==> src/rtl/mem_ctrl_pkg.sv <==
// Shared types and constants for the data-memory read controller.
//   rd_state_t     : sweep FSM states
//   MEM_RD_LATENCY : read latency of the data memory, in cycles
//   BUF_DEPTH      : number of entries in the output skid buffer
package mem_ctrl_pkg;

    typedef enum logic [1:0] {
        IDLE   = 2'd0,
        STREAM = 2'd1,
        DRAIN  = 2'd2
    } rd_state_t;

    localparam int MEM_RD_LATENCY = 1;
    localparam int BUF_DEPTH      = 2;

endpackage

==> src/rtl/rd_skid_buf.sv <==
// Two-entry FIFO that absorbs read data while the consumer stalls.
// Ports:
//   clk, reset  : clock and synchronous active-high reset
//   push        : write push_data this edge
//   push_data   : word to store
//   pop         : drop the head entry this edge (may coincide with push)
//   count       : number of stored entries (0..2)
//   head        : oldest stored entry, 0 when empty
module rd_skid_buf #(
    parameter int DATA_WIDTH = 8
) (
    input  logic                  clk,
    input  logic                  reset,
    input  logic                  push,
    input  logic [DATA_WIDTH-1:0] push_data,
    input  logic                  pop,
    output logic [1:0]            count,
    output logic [DATA_WIDTH-1:0] head
);

    logic       wr_ptr_reg;
    logic       rd_ptr_reg;
    logic [1:0] count_reg;

    // One storage register per slot; the write pointer picks the slot.
    for (genvar gi = 0; gi < 2; gi++) begin : g_entry
        logic [DATA_WIDTH-1:0] data_reg;

        always_ff @(posedge clk) begin
            if (reset) begin
                data_reg <= '0;
            end else if (push && (wr_ptr_reg == 1'(gi))) begin
                data_reg <= push_data;
            end
        end
    end

    always_ff @(posedge clk) begin
        if (reset) begin
            wr_ptr_reg <= 1'b0;
            rd_ptr_reg <= 1'b0;
            count_reg  <= 2'd0;
        end else begin
            if (push) begin
                wr_ptr_reg <= ~wr_ptr_reg;
            end
            if (pop) begin
                rd_ptr_reg <= ~rd_ptr_reg;
            end
            count_reg <= count_reg + {1'b0, push} - {1'b0, pop};
        end
    end

    assign count = count_reg;
    assign head  = (count_reg == 2'd0) ? '0
                 : (rd_ptr_reg ? g_entry[1].data_reg : g_entry[0].data_reg);

endmodule

==> src/rtl/ctrl_mem_read.sv <==
// Read-side controller for the on-chip data memory. A start pulse sweeps
// addresses 0..MEM_SIZE-1 on a one-cycle-latency synchronous memory and
// streams each word out over a valid/ready handshake.
// Ports:
//   clk, reset   : clock and synchronous active-high reset
//   start        : begin a sweep (only honoured in IDLE)
//   mem_rd_data  : memory read data, valid the cycle after mem_rd_en
//   mem_addr     : read address (registered counter)
//   mem_rd_en    : read issue strobe for mem_addr
//   m_valid      : m_data holds a word
//   m_ready      : consumer accepts the word
//   m_data       : word presented to the consumer
//   busy         : sweep in progress (STREAM or DRAIN)
//   done         : one-cycle pulse after the final handshake
module ctrl_mem_read
    import mem_ctrl_pkg::*;
#(
    parameter int MEM_ADDR_WIDTH = 3,
    parameter int MEM_SIZE       = 8,
    parameter int DATA_WIDTH     = 8
) (
    input  logic                      clk,
    input  logic                      reset,
    input  logic                      start,
    input  logic [DATA_WIDTH-1:0]     mem_rd_data,
    output logic [MEM_ADDR_WIDTH-1:0] mem_addr,
    output logic                      mem_rd_en,
    output logic                      m_valid,
    input  logic                      m_ready,
    output logic [DATA_WIDTH-1:0]     m_data,
    output logic                      busy,
    output logic                      done
);

    localparam int ISSUE_W = (MEM_SIZE > 2) ? $clog2(MEM_SIZE) : 1;

    rd_state_t                 state_reg;
    rd_state_t                 state_next;
    logic [MEM_ADDR_WIDTH-1:0] addr_reg;
    logic [ISSUE_W-1:0]        issue_cnt_reg;
    logic                      inflight_reg;
    logic                      done_reg;

    logic [1:0]                buf_count;
    logic [DATA_WIDTH-1:0]     buf_head;
    logic [2:0]                occupancy;
    logic                      pop;
    logic                      issue;
    logic                      last_issue;
    logic                      last_pop;
    logic                      buf_push;
    logic                      buf_pop;

    // Words owned by the controller: buffered plus the one returning from memory.
    assign occupancy = {1'b0, buf_count} + {2'b0, inflight_reg};

    // The returning word is shown directly when the buffer is empty, so the
    // first word appears the cycle it leaves the memory.
    assign m_valid = (buf_count != 2'd0) || inflight_reg;
    assign m_data  = (buf_count != 2'd0) ? buf_head
                   : (inflight_reg ? mem_rd_data : '0);
    assign pop     = m_valid && m_ready;

    // Issue only when the word will have a slot, counting a same-cycle pop.
    assign issue      = (state_reg == STREAM) &&
                        (occupancy < (3'(BUF_DEPTH) + {2'b0, pop}));
    assign last_issue = issue && (issue_cnt_reg == ISSUE_W'(MEM_SIZE - 1));
    assign last_pop   = pop && (occupancy == 3'd1);

    // A bypassed word that is consumed immediately never enters the buffer.
    assign buf_push = inflight_reg && !(pop && (buf_count == 2'd0));
    assign buf_pop  = pop && (buf_count != 2'd0);

    rd_skid_buf #(
        .DATA_WIDTH (DATA_WIDTH)
    ) u_buf (
        .clk       (clk),
        .reset     (reset),
        .push      (buf_push),
        .push_data (mem_rd_data),
        .pop       (buf_pop),
        .count     (buf_count),
        .head      (buf_head)
    );

    // State register
    always_ff @(posedge clk) begin
        if (reset) begin
            state_reg <= IDLE;
        end else begin
            state_reg <= state_next;
        end
    end

    // Next-state logic
    always_comb begin
        state_next = state_reg;
        case (state_reg)
            IDLE:    if (start)      state_next = STREAM;
            STREAM:  if (last_issue) state_next = DRAIN;
            DRAIN:   if (last_pop)   state_next = IDLE;
            default:                 state_next = IDLE;
        endcase
    end

    // Output logic
    always_comb begin
        mem_rd_en = issue;
        busy      = (state_reg != IDLE);
    end

    // Counters, in-flight tracking and done pulse
    always_ff @(posedge clk) begin
        if (reset) begin
            addr_reg      <= '0;
            issue_cnt_reg <= '0;
            inflight_reg  <= 1'b0;
            done_reg      <= 1'b0;
        end else begin
            inflight_reg <= issue;
            done_reg     <= (state_reg == DRAIN) && last_pop;
            if (issue) begin
                if (addr_reg == MEM_ADDR_WIDTH'(MEM_SIZE - 1)) begin
                    addr_reg <= '0;
                end else begin
                    addr_reg <= addr_reg + 1'b1;
                end
                if (last_issue) begin
                    issue_cnt_reg <= '0;
                end else begin
                    issue_cnt_reg <= issue_cnt_reg + 1'b1;
                end
            end
        end
    end

    assign mem_addr = addr_reg;
    assign done     = done_reg;

endmodule

==> config.mk <==
export PLATFORM = ihp-sg13g2
export DESIGN_NAME = ctrl_mem_read
export DESIGN_NICKNAME = d
export VERILOG_FILES = /design/src/rtl/mem_ctrl_pkg.sv /design/src/rtl/rd_skid_buf.sv /design/src/rtl/ctrl_mem_read.sv
export SDC_FILE = /design/constraint.sdc
export NUM_CORES = 1
export LEC_CHECK = 0
export BUFFER_PORTS_ARGS = -buffer_cell sg13g2_buf_2
export CORE_MARGIN = 25
export CORE_UTILIZATION = 50
export DETAILED_ROUTE_END_ITERATION = 10
export MAX_ROUTING_LAYER = Metal4
export PLACE_DENSITY = 0.76
export SKIP_CTS_REPAIR_TIMING = 1
export SLEW_MARGIN = 10
export SYNTH_ARGS = -nofsm -noshare
export SYNTH_HDL_FRONTEND = slang
export SYNTH_SLANG_ARGS = --single-unit
==> constraint.sdc <==
create_clock -name clk -period 1 [get_ports clk]
set_input_delay 0.05 -clock clk [delete_from_list [all_inputs] [get_ports clk]]
set_output_delay 0.05 -clock clk [all_outputs]
set_load 0.02 [all_outputs]
==> results of run 1 <==
## placed cells by master (no fill, tap or decap), types with 3 or more instances in the layout
| cell type | Yosys | routed |
|---|---|---|
| dfrbpq_1 | 30 | 26 |
| buf_1 | 7 | 24 |
| or3_1 | 5 | 5 |
| inv_1 | 6 | 8 |
| buf_4 | 4 | 10 |
| nor2b_1 | 10 | 10 |
| nor2_1 | 10 | 10 |
| tiehi | 1 | 30 |
| buf_8 | 2 | 7 |
| o21ai_1 | 29 | 29 |
| a21oi_2 | 2 | 4 |
| buf_2 | 2 | 29 |
| nand2_1 | 3 | 3 |
| dfrbpq_2 | 0 | 4 |
| a21oi_1 | 31 | 29 |
| nand3_1 | 26 | 26 |
## power by group through the flow
stage / logic, mW / registers, mW / clock network [mW]
floorplan: 0.143 / 1.70 / 0
global placement: 0.211 / 1.70 / 0
detailed placement: 0.214 / 1.70 / 0
CTS: 0.215 / 1.69 / 0.631
global route: 0.275 / 1.69 / 0.692
finish: 0.247 / 1.69 / 0.617
## metal layers
metal   vias up  routed length [um]
Metal1      831                   -
Metal2      665                2970
Metal3       32                2450
Metal4        0                 114
Metal5        -                   0
## worst min path at each step
stage	endpoint	start	slack [ns]	depth (start not counted)
6_report	u_buf.g_entry[1].data_reg[0]	mem_rd_data[0]	0.03	3
3_5_place_dp	state_reg[0]	start	0.23	3
3_3_place_gp	state_reg[0]	start	0.23	3
4_1_cts	state_reg[0]	start	0.003	3
2_1_floorplan	u_buf.g_entry[0].data_reg[0]	mem_rd_data[0]	0.16	2
5_1_grt	u_buf.g_entry[1].data_reg[0]	mem_rd_data[0]	0.008	3
## cell families after synthesis
kind of cell              synth area share, %
and+or+nand+nor                          20.9
AOI/OAI and AO/OA                        20.1
DFF                                      49.2
buffers and inverters                    6.93
xor gates and xnor gates                 1.46
muxes                                    1.22
other                                   0.243
## worst reg2reg max path, stage by stage, from the launching register on
cell and delay, ns:
dfrbpq_2 0.22, buf_1 0.10, a21oi_1 0.07, a21oi_2 0.12, buf_2 0.13, buf_8 0.08, nor2_1 0.04, nor4_1 0.11
## per-stage QoR
stage / setup TNS, ns / hold slack (ns) / total power [mW]
2_1_floorplan: 0 / 0.159 / 1.84
3_3_place_gp: 0 / 0.228 / 1.91
3_5_place_dp: 0 / 0.234 / 1.92
4_1_cts: -1.22 / 0.00289 / 2.53
5_1_grt: -1.54 / 0.00837 / 2.66
6_report: -0.161 / 0.0254 / 2.55
## final cells by class
type | instances | share of cell area [%]
timing repair buffer | 62 | 16.5
clock inverter | 2 | 0.284
clock buffer | 9 | 3.41
tie | 30 | 5.69
inverter | 6 | 0.853
sequential | 30 | 38.6
multi-input combinational | 136 | 34.6
==> summary.md, run 1 <==
| Metric | Value |
|---|---|
| Final setup margin | -0.0288 ns |
| Antenna cells | 0 |
| Core Region | 5810 um2 |
| Cell Count, Final, Fillers Out | 275 |
| Die ar. | 16,200 um2 |
| Sw Ratio | 17.5% |
| I/O pin count | 27 |
| GR Util Metal2 | 12.8% |
| Achievable frequency | 972 MHz |
| Yosys top cell by area | dfrbpq_1 |
| # rows | 20 |
| CTS Sinks | 30 |
| # DRC | 0 |
| Metal4 Resource Use GR | 0% |
| Top cells by count, synth | a21oi_1, dfrbpq_1, o21ai_1, nand3_1 |
| Multi-input gate area | 1330 um2 |
| PwrDens | 667 nW/um2 |
| Routed WL | 5530 um |
| GP Congestion | 0.632 |
| Clock Path Buffers | 2 |
| Max-fanout violation count | 0 |
| Count leader, synth | a21oi_1 |
| Initial DRC count | 96 |
| CP cell instances | nor2_2, buf_8, buf_8, nand3_1, o21ai_1, buf_2 |
| Slew Limit Fails | 0 |
| Area grow syn2layout | 28.3% |
| Max reg flops | 16 |
| CP max FO | 6 |
| CP bufs+invs | 3 |
| Critical path endpoint | m_data[2] |
| Flop pwr share | 66.2% |
| Syn Inst Count | 188 |
| Clock share of power | 24.2% |
| Antenna-violating nets left | 0 |
| Launch point of the worst path | u_buf.count[0] |
| Yosys top cell area share | 49.2% |
| Vias per cell | 5.56 |
| Post-Syn Area | 2980 um2 |
| Hold Path Class | input port to flip-flop |
| Crit. End Element | primary output |
| Sequential area share after synthesis | 49.2% |
| Final Hold Viols | 0 |
| CP most frequent cell | buf_8 |
| Max cap viols | 0 |
| Net Switching | 0.447 mW |
| CTS tree | done |
| Design area | 3830 um2 |
| Dpl cell area | 3460 um2 |
| Failing checks | setup timing |
| Kind of critical path | flip-flop to primary output |
| Final setup violating endpoints | 8 |
| Synth top area cells | dfrbpq_1, a21oi_1, o21ai_1 |
| Largest stage delay, worst path | 0.21 ns |
| RSZ-0062 raised after global routing | yes |
| IO buf count | 26 |
| WP depth | 6 |
| Util after Layout | 65.9% |
| Top delay family on crit path | buffers and inverters |
| Clock Latency Late Sink | 0.22 ns |
| Vias in the first global route | 1,504 |
| Synthesis Warnings | 1 |
| Setup Slack @ Placement | 0.00722 ns |
| DR vias | 1,528 |
| Worst Clk Skew | 0.00368 ns |
| Worst Setup Start Kind | flip-flop |
| First-pass GRT wire length | 8880 um |
| Reg2Reg Capture Point | state_reg[0] |
| RR Startpoint | u_buf.count[0] |
| Slew Limit Headroom | 93.3% |
| DP Wirelength | 4180 um |
| CP max-delay cell | dfrbpq_2 |
| Total grt overflow | 0 |
| Final Critical Period | 1.03 ns |
| DRT Pass-1 Iters | 4 |
| Final net count | 287 |
| Top_reg_cell synth | dfrbpq_1 |
| GR Util All Layers | 6.96% |
| Syn Area/Cell | 15.9 um2 |
| # Taps | 0 |
| # fillers | 314 |
| Leak | 140 nW |
| Share of layout cells above drive strength 1 | 20.7% |
| Worst-margin pin slew | 0.167 ns |
| FF-to-FF path depth | 7 |
| Cell Int Power | 2.11 mW |
| Yosys reg bits | 30 |
| Reg2reg setup slack | 0 ns |
| Final worst-path cycle share | 103% |
| CTS H-Tree Depth | 3 |
| Die Span X | 127 um |
| Run status | finished, violations left |
| Die Ht | 127 um |
| Initial antenna violation count | 0 |
| Register area | 1480 um2 |
| WL/cell | 20.1 um |
| Count of cell types in the netlist | 26 |
| WP data arrival | 0.98 ns |
| Num CTS Buffers | 9 |
| Grt Metal3 use | 7.79% |
| Clk root buf | buf_4 |
| Clock slew at reported path FFs | 0.04 ns |
| # placed instances | 253 |
| Worst vdd ir | 6.78 mV |
| Worst EP required | 0.95 ns |
| Combinational Power Share | 9.7% |
| Gr busiest metal | Metal2 |
| Largest net degree at the start of global routing | 9 |
| Starting density of the core | 51.4% |
(Power assumes the default switching activity.)
==> run 2, diff against run 1 <==
--- a/config.mk
+++ b/config.mk
@@ -6,11 +6,12 @@
 export NUM_CORES = 1
 export LEC_CHECK = 0
 export BUFFER_PORTS_ARGS = -buffer_cell sg13g2_buf_2
+export CORE_ASPECT_RATIO = 1.4
 export CORE_MARGIN = 25
-export CORE_UTILIZATION = 50
+export CORE_UTILIZATION = 45
 export DETAILED_ROUTE_END_ITERATION = 10
 export MAX_ROUTING_LAYER = Metal4
-export PLACE_DENSITY = 0.76
+export PLACE_DENSITY = 0.69
 export SKIP_CTS_REPAIR_TIMING = 1
 export SLEW_MARGIN = 10
 export SYNTH_ARGS = -nofsm -noshare
==> run 2 against run 1 <==
  * Final cell count down 1.8%
  * Non-clock buffer count is 5 lower
  * Die area grew 7.4%
  * Critical path type unchanged
  * Sequential cell count did not move
  * Sequential power about the same
  * Sequential share of layout area grew 0.22 points
  * First-iteration DRC count grew 67%
  * Power increased by 0.53%
  * The flow still finishes with violations (setup timing)
  * Worst hold slack worse by 0.0057 ns
  * Utilization down 6.8 points
  * Clock skew is essentially flat
==> summary.md, run 2 (synthesis results as in run 1) <==
| Metric | Value |
|---|---|
| Crit. End Element | primary output |
| Failing checks | setup timing |
| FF-to-FF path depth | 5 |
| Final Critical Period | 1.02 ns |
| Die Ht | 146 um |
| Antenna cells | 0 |
| Worst Setup Start Kind | flip-flop |
| Largest net degree at the start of global routing | 9 |
| RSZ-0062 raised after global routing | yes |
| Initial DRC count | 160 |
| Worst Clk Skew | 0.00404 ns |
| Worst-margin pin slew | 0.181 ns |
| Final setup margin | -0.0197 ns |
| GP Congestion | 0.625 |
| Antenna-violating nets left | 0 |
| GR Util All Layers | 6.39% |
| Worst vdd ir | 3.94 mV |
| Clock Latency Late Sink | 0.22 ns |
| Max-fanout violation count | 0 |
| Total power | 2.57 mW |
| Final Hold Viols | 0 |
| Reg2Reg Capture Point | mem_addr[2] |
| CTS tree | done |
| Reg2reg setup slack | 0.04 ns |
| Total grt overflow | 0 |
| # DRC | 0 |
| I/O pin count | 27 |
| Worst EP required | 0.95 ns |
| CP max FO | 8 |
| # Taps | 0 |
| Area grow syn2layout | 27.5% |
| # rows | 25 |
| Start point of the worst hold path | start |
| Hold Path Class | input port to flip-flop |
| CTS H-Tree Depth | 3 |
| Final net count | 282 |
| RR Startpoint | inflight_reg |
| Core Region | 6440 um2 |
| Routed WL | 5560 um |
| Achievable frequency | 981 MHz |
| Clock slew at reported path FFs | 0.04 ns |
| Max reg flops | 16 |
| Num CTS Buffers | 9 |
| PwrDens | 674 nW/um2 |
| Launch point of the worst path | u_buf.count[0] |
| Design area | 3810 um2 |
| Max cap viols | 0 |
| Hold endpoint | state_reg[0] |
| WP data arrival | 0.97 ns |
| DR vias | 1,510 |
| CTS Sinks | 30 |
| Vias per cell | 5.59 |
| Leak | 180 nW |
| Clock Path Buffers | 2 |
| Run status | finished, violations left |
| Final worst-path cycle share | 102% |
| Dpl cell area | 3460 um2 |
| Vias in the first global route | 1,484 |
| Starting density of the core | 46.3% |
| Worst hold slack | 0.0197 ns |
| Share of layout cells above drive strength 1 | 22.6% |
| IO buf count | 26 |
| Clk root buf | buf_4 |
| Die ar. | 17,400 um2 |
| Commonest non-fill, non-tap cells in the layout | a21oi_1, tiehi, buf_2 |
| Die Span X | 119 um |
| Slew Limit Fails | 0 |
| DP Wirelength | 4080 um |
| Kind of critical path | flip-flop to primary output |
| WL/cell | 20.6 um |
| Final setup violating endpoints | 7 |
| Slew Limit Headroom | 92.8% |
| Initial antenna violation count | 0 |
| WHS Path Cells | 3 |
| First-pass GRT wire length | 8910 um |
| Most common cell after layout, fill and taps aside | a21oi_1 |
| DRT Pass-1 Iters | 4 |
## run 2: final cells by class
type                            count  area [um2]
Fill cell                         378        2630
Sequential cell                    30        1480
Multi-Input combinational cell    136        1320
Timing Repair Buffer               57         613
Tie cell                           30         218
Clock buffer                        9         131
Inverter                            6        32.7
Clock inverter                      2        10.9
## run 2: through the flow
step / utilization [%] / setup WS (ns) / instances / setup TNS [ns]
after floorplan: - / 0.0909 / 217 / 0
after global placement: 53.8 / 0.0232 / 249 / 0
after detailed placement: 53.8 / 0.000357 / 249 / 0
after CTS: 56.0 / -0.225 / 260 / -1.58
after global routing: 59.1 / -0.109 / 270 / -0.792
final: 59.1 / -0.0197 / 270 / -0.0614
## run 2: metal layers
layer	track usage, %	share of wire [%]	wire length, um
Metal2	12.1	57	3160
Metal4	0	1.3	75
Metal5	-	0	0
Metal3	6.88	42	2320
## run 2: where the power goes
part | internal [mW] | total (mW) | switching [mW]
registers | 1.67 | 1.69 | 0.0225
clock network | 0.334 | 0.629 | 0.295
logic | 0.106 | 0.247 | 0.141
## run 2: worst max-delay path, stage by stage, from the launching register on
cell,delay [ns]
dfrbpq_2,0.22
nor2_2,0.11
buf_8,0.11
buf_8,0.08
nand3_1,0.07
o21ai_1,0.05
buf_2,0.12
## run 2: worst max path at each step
stage,endpoint,slack (ns),cells after the start
floorplan,u_buf.g_entry[1].data_reg[7],0.09,6
global placement,issue_cnt_reg[1],0.02,5
detailed placement,issue_cnt_reg[1],0.0004,5
CTS,m_data[2],-0.23,6
global route,m_data[4],-0.11,6
finish,m_data[4],-0.02,6
==> run 3, diff against run 2 <==
--- a/config.mk
+++ b/config.mk
@@ -10,6 +10,7 @@
 export CORE_MARGIN = 25
 export CORE_UTILIZATION = 45
 export DETAILED_ROUTE_END_ITERATION = 10
+export HOLD_SLACK_MARGIN = 0.15
 export MAX_ROUTING_LAYER = Metal4
 export PLACE_DENSITY = 0.69
 export SKIP_CTS_REPAIR_TIMING = 1
==> run 3 against run 2 <==
  * The flow still finishes with violations (setup timing)
  * Count of clock-buffer cells in the layout did not move
  * Wire length grew 1.8%
  * Maximum frequency is 0.54% higher
  * Critical path type unchanged
  * Largest power group unchanged
  * Highest routed layer unchanged
==> summary.md, run 3 (synthesis results as in run 1) <==
| Metric | Value |
|---|---|
| CP max-delay cell | dfrbpq_2 |
| Cell Int Power | 2.13 mW |
| Flop pwr share | 65.3% |
| DP Wirelength | 4080 um |
| Worst Clk Skew | 0.00352 ns |
| CP most frequent cell | buf_8 |
| DRT Pass-1 Iters | 4 |
| Failing checks | setup timing |
| GR Util All Layers | 6.39% |
| Max reg flops | 16 |
| CTS Sinks | 30 |
| IO buf count | 26 |
| Leak | 174 nW |
| Vias in the first global route | 1,484 |
| Die Ht | 146 um |
| Worst vdd ir | 3.94 mV |
| GP Congestion | 0.625 |
| Area grow syn2layout | 33.0% |
| # DRC | 0 |
| Reg2reg setup slack | 0.04 ns |
| Worst-margin pin slew | 0.180 ns |
| Total power | 2.59 mW |
| I/O pin count | 27 |
| RSZ-0062 raised after global routing | yes |
| CTS tree | done |
| Core Region | 6440 um2 |
| Die ar. | 17,400 um2 |
| Final net count | 292 |
| Run status | finished, violations left |
| Achievable frequency | 986 MHz |
| Max cap viols | 0 |
| Commonest non-fill, non-tap cells in the layout | a21oi_1, tiehi, buf_2 |
| Final setup margin | -0.0142 ns |
| Clk root buf | buf_4 |
| WP data arrival | 0.96 ns |
| Worst EP required | 0.95 ns |
| Slew Limit Fails | 0 |
| Crit. End Element | primary output |
| Worst hold slack | 0.308 ns |
| # Taps | 0 |
| Vias per cell | 5.49 |
| Hold Path Class | flip-flop to flip-flop |
| Num CTS Buffers | 9 |
| Sw Ratio | 17.8% |
| Final Hold Viols | 0 |
| Total grt overflow | 0 |
| Net Switching | 0.460 mW |
| Routed WL | 5660 um |
| WL/cell | 20.2 um |
| DR vias | 1,538 |
| Largest stage delay, worst path | 0.22 ns |
| Final setup violating endpoints | 7 |
| Most common cell after layout, fill and taps aside | a21oi_1 |
| Starting density of the core | 46.3% |
| Clock slew at reported path FFs | 0.04 ns |
| Setup Slack @ Placement | 0.000357 ns |
| Final Critical Period | 1.01 ns |
| Initial antenna violation count | 0 |
| Kind of critical path | flip-flop to primary output |
| CP cell instances | nor2_2, buf_8, buf_8, nand3_1, o21ai_1, buf_2 |
| Combinational Power Share | 10.5% |
| Clock Path Buffers | 2 |
| Clock Latency Late Sink | 0.22 ns |
| Max-fanout violation count | 0 |
| PwrDens | 652 nW/um2 |
| Final worst-path cycle share | 101% |
| Antenna-violating nets left | 0 |
| Largest net degree at the start of global routing | 9 |
| Die Span X | 119 um |
| First-pass GRT wire length | 8910 um |
| Initial DRC count | 164 |
| Antenna cells | 0 |
| CP max FO | 8 |
| CTS H-Tree Depth | 3 |
| Share of layout cells above drive strength 1 | 21.8% |
| Worst Setup Start Kind | flip-flop |
| # rows | 25 |
| Slew Limit Headroom | 92.8% |
| Clock share of power | 24.3% |
-- run 3: changes by cell type in the layout (fill, tap and decap cells not counted) --
| cell | before | now |
|---|---|---|
| dlygate4sd3_1 | 1 | 11 |
-- run 3: cell type report --
cell class / count / area [um2]
fillers: 366 / 2470
flip-flops and latches: 30 / 1480
multi-input cells: 136 / 1320
clock buffers: 9 / 131
inverters: 6 / 32.7
clock inverters: 2 / 10.9
repair buffers: 67 / 777
tie cells: 30 / 218
-- run 3: metrics by stage --
stage	TNS (ns)	instances	area, um2	utilization, %
floorplan	0	217	3200	-
global placement	0	249	3460	53.8
detailed placement	0	249	3460	53.8
CTS	-1.58	260	3610	56.0
global route	-0.780	280	3970	61.6
finish	-0.0522	280	3970	61.6
-- run 3: per-layer routing --
layer	vias to the layer above	GRT usage [%]	share of wire (%)	routed length, um
Metal1	841	-	-	-
Metal2	677	12.1	58	3270
Metal3	20	6.88	41	2330
Metal4	0	0	1.1	63
Metal5	-	-	0	0
-- run 3: path summary, 6_finish.rpt --
kind / startpoint / endpoint / cells past startpoint
max: u_buf.count[0] / m_data[2] / 6
min: u_buf.g_entry[0].data_reg[2] / u_buf.g_entry[0].data_reg[2] / 2
max reg2reg: inflight_reg / mem_addr[2] / 5
min reg2reg: u_buf.g_entry[0].data_reg[2] / u_buf.g_entry[0].data_reg[2] / 2
-- run 3: power groups by stage --
| stage | Sequential (mW) | Clock (mW) | Combinational, mW |
|---|---|---|---|
| floorplan | 1.70 | 0 | 0.143 |
| global placement | 1.70 | 0 | 0.215 |
| detailed placement | 1.70 | 0 | 0.216 |
| CTS | 1.69 | 0.651 | 0.217 |
| global route | 1.69 | 0.705 | 0.302 |
| finish | 1.69 | 0.628 | 0.271 |
-- run 3: worst max-delay path: cells and delay by family (launching register included) --
kind                   cells  cell delay [ns]
AND/OR/NAND/NOR            2             0.17
buffers and inverters      3             0.30
AO/OA/AOI/OAI              1             0.06
flip-flops                 1             0.22
